**src/rtl/data_register.sv**
```systemverilog
// Edge-triggered WIDTH-bit storage register for the SUBNEG datapath.
// Captures every rising edge; asynchronous active-high reset to RESET_VALUE.
module data_register #(
   parameter int unsigned      WIDTH       = 8,
   parameter logic [WIDTH-1:0] RESET_VALUE = '0
) (
   input  logic             clk,
   input  logic             reset,
   input  logic [WIDTH-1:0] in,
   output logic [WIDTH-1:0] out
);

   logic [WIDTH-1:0] data_q;
   logic [WIDTH-1:0] data_d;

   always_comb begin
      data_d = in;
   end

   always_ff @(posedge clk or posedge reset) begin
      if (reset) begin
         data_q <= RESET_VALUE;
      end else begin
         data_q <= data_d;
      end
   end

   // Pure flop output: no path from in to out between edges.
   assign out = data_q;

endmodule

```
**config.mk**
```make
export PLATFORM = ihp-sg13g2
export DESIGN_NAME = data_register
export DESIGN_NICKNAME = d
export VERILOG_FILES = /design/src/rtl/data_register.sv
export SDC_FILE = /design/constraint.sdc
export NUM_CORES = 1
export LEC_CHECK = 0
export BUFFER_PORTS_ARGS = -buffer_cell sg13g2_buf_2
export CORE_AREA = 18 18 81 84
export DETAILED_ROUTE_END_ITERATION = 12
export DIE_AREA = 0 0 99 102
export HOLD_SLACK_MARGIN = 0.05
export PLACE_DENSITY_LB_ADDON = 0.08
export REMOVE_ABC_BUFFERS = 1
export SKIP_LAST_GASP = 1
export SYNTH_ARGS = -nofsm -noshare
export SYNTH_HDL_FRONTEND = slang
export SYNTH_SLANG_ARGS = --single-unit
```
**constraint.sdc**
```tcl
create_clock -name clk -period 0.8 [get_ports clk]
set_input_delay 0.16 -clock clk [delete_from_list [all_inputs] [get_ports clk]]
set_output_delay 0.16 -clock clk [all_outputs]
set_load 0.01 [all_outputs]
```
Word level (Yosys, flattened, before mapping)
Cells that the tools add are included.
- memories kept: 0
- word-level logic and storage cells: 1
- RAM bits: 0
- bits in latches: 0
- flip-flop bits (word level): 8
- bits in read-only memories: 0
- magnitude comparators: 0
- $mul: 0
- muxes and demuxes: 0
- divide/modulo/power cells: 0
- bitwise operators: 0
- shifts and indexed selects: 0
- reduce and logical (&&, ||, !) cells: 0
- equal/unequal tests: 0
- add/sub/neg operators: 0

Depth between registers and ports, before layout
- depth after elaboration: 0
- depth in mapped cells: 1

Least setup slack after synthesis
OpenSTA, ideal clock, no wires.
- kind: register to output
- from: reg data_q[0] (netlist: out[0])
- to: out out[0]
- path slack: 0.466 ns
- cell stages (with the launch flop): 1
- path buffers: 0
- data required time: 0.640 ns
- arrival time: 0.174 ns
- cells stage by stage: dfrbpq_1
- RTL lines (what ; line ; text):
    start, declared ; 13 ; logic [WIDTH-1:0] data_q;
    start signal, assigned ; 24 ; data_q <= data_d;
    end, declared ; 10 ; output logic [WIDTH-1:0] out
No word-level cell between the ends.

Final worst setup path
- from: reg data_q[2] (netlist: out[2])
- to: out out[2]
No word-level cell between the ends.

==> results.sh <==
export IMPL_worstPathCellList="buf_2"
export IMPL_final_cell_count_no_fill=29
export IMPL_p_leak_nw=214
export IMPL_die_h_um=102
export IMPL_finalWirelength_um=948
export IMPL_numCtsBuffers=3
export IMPL_hp_start="in[4]"
export IMPL_syn_avg_cell_area_um2=44.4
export IMPL_place_gp_congestion=0.482
export IMPL_die_area_um2=10100
export IMPL_fmax_mhz=1750
export IMPL_tap_cells=0
export IMPL_yosysUniqueCellTypes=2
export IMPL_htree_levels=1
export IMPL_first_pass_iters=2
export IMPL_viasPerCell=4.45
export IMPL_layout_min_cycle_time_ns=0.572
export IMPL_tightest_slew_ns=0.113
export IMPL_drive_gt1_share_pct=72.4
export IMPL_io_pins=18
export IMPL_post_place_ws_ns=0.321
export IMPL_endpoint="out[2]"
export IMPL_clock_sinks=8
export IMPL_syn_area_um2=399
export IMPL_antenna_found_initial=0
export IMPL_placedCellCount=26
export IMPL_setup_viol=0
export IMPL_dieWidth_um=99
export IMPL_dpl_instance_area_um2=553
export IMPL_status="finished, final reports clean"
export IMPL_nMultiInputCombCells=0
export IMPL_antennaDiodeCount=0
export IMPL_crit_fanout=1
export IMPL_cts_resized=0
export IMPL_synthCells=9
export IMPL_start_util_pct=9.95
export IMPL_fin_nets=41
export IMPL_grt_overflow=0
export IMPL_fill_cells=308
export IMPL_synth_warnings=1
export IMPL_cts_tree="done"
export IMPL_yosysTopAreaCellShare_pct=98.2
export IMPL_startpoint="out[2]"
export IMPL_postCtsSetupBuffers=0
export IMPL_slew_headroom_pct=95.5
export IMPL_grt_pass1_wl_um=1380
export IMPL_grt_pass1_vias=170
export IMPL_cp_slowest_cell="dfrbpq_1"
export IMPL_hold_viol_final=0
export IMPL_drv_cap=0
export IMPL_cp_data_arrival_time_ns=0.41
export IMPL_clkTransAtPathRegs_ns=0.05
export IMPL_grtUsageTotal_pct=1.59
export IMPL_drv_fanout=0
export IMPL_power_density_nw_per_um2=1280
export IMPL_largest_reg_flops=8
export IMPL_final_cell_area_um2=581
export IMPL_place_hpwl_um=776
export IMPL_synth_seq_area_share_pct=98.2
export IMPL_multi_input_area_um2=0
export IMPL_ir_drop_v=0.00205
export IMPL_cpPeakStageDelay_ns=0.18
export IMPL_critical_path_depth=1
export IMPL_start_kind="register"
export IMPL_ant_nets=0
export IMPL_final_setup_worst_slack_ns=0.228
export IMPL_syn_to_final_growth_pct=45.5
export IMPL_core_region_area_um2=4010
export IMPL_routedWlPerCell_um=32.7
export IMPL_cp_top_family="flip-flops"
export IMPL_clk_path_buf_depth=2
export IMPL_required_ns=0.64
export IMPL_rsz0062_at_grt="false"
export IMPL_timing_final_crit_share_pct=71.5
export IMPL_ys_ff_latch=8
export IMPL_critPathBufInv=1
export IMPL_cts_root_buf="buf_2"
export IMPL_worstSetupPathType="reg -> out"
export IMPL_vias=129
export IMPL_yosys_top_cells_area="dfrbpq_1 (98%), inv_2 (1.8%)"
export IMPL_hold_path_class="in -> reg"
export IMPL_synth_top_cell_by_area="dfrbpq_1"
export IMPL_finalSetupTns_ns=0
export IMPL_remaining_drc_errors=0
export IMPL_drtIter0Drc=8
export IMPL_end_kind="output port"
export IMPL_cts_hold_buf=0
export IMPL_grt_max_degree=9
export IMPL_report_final_slew_viol_count=0
export IMPL_rows=17
export IMPL_io_buffers=17
-- cells in the final DEF, fill, tap and decap left out --
cell type,synthesis,final
buf_2,0,20
dfrbpq_1,8,8
inv_2,1,1
-- metrics by stage --
step,power (mW),hold slack (ns),util [%]
after floorplan,0.563,0.192,-
after global placement,0.593,0.252,13.8
after detailed placement,0.594,0.251,13.8
after CTS,0.756,0.0794,14.5
after global routing,0.774,0.0727,14.5
final,0.741,0.0907,14.5
-- cells by family after synthesis --
kind of cell / after synthesis / synth area share (%)
flip-flops: 8 / 98.2
buffers and inverters: 1 / 1.82
-- how the worst min path moves through the flow --
stage	end	slack [ns]	depth (start not counted)
global placement	out[6]	0.25	1
floorplan	out[0]	0.19	0
detailed placement	out[2]	0.25	1
global route	out[4]	0.07	1
finish	out[4]	0.09	1
CTS	out[2]	0.08	1
-- area by class of cell --
class	count	area [µm²]	area share [%]
sequential	8	392	67.5
timing repair buffer	17	154	26.6
clock buffer	3	27.2	4.69
inverter	1	7.26	1.25
-- synthesized netlist by cell type --
cell type and n:
dfrbpq_1 8, inv_2 1
-- report_power, final --
part           internal (mW)  switching (mW)  total [mW]
registers              0.545         0.00270       0.548
logic                 0.0211          0.0167      0.0379
clock network         0.0740          0.0814       0.156
total                  0.640           0.101       0.741
-- metal layers --
layer / vias up / wire, µm / share of wire, % / track usage, %
Metal1: 74 / - / - / -
Metal3: 0 / 482 / 51 / 3.08
Metal5: - / 0 / 0 / 0
Metal2: 55 / 466 / 49 / 3.24
Metal4: 0 / 0 / 0 / 0
Power figures use the tool's default switching activity.
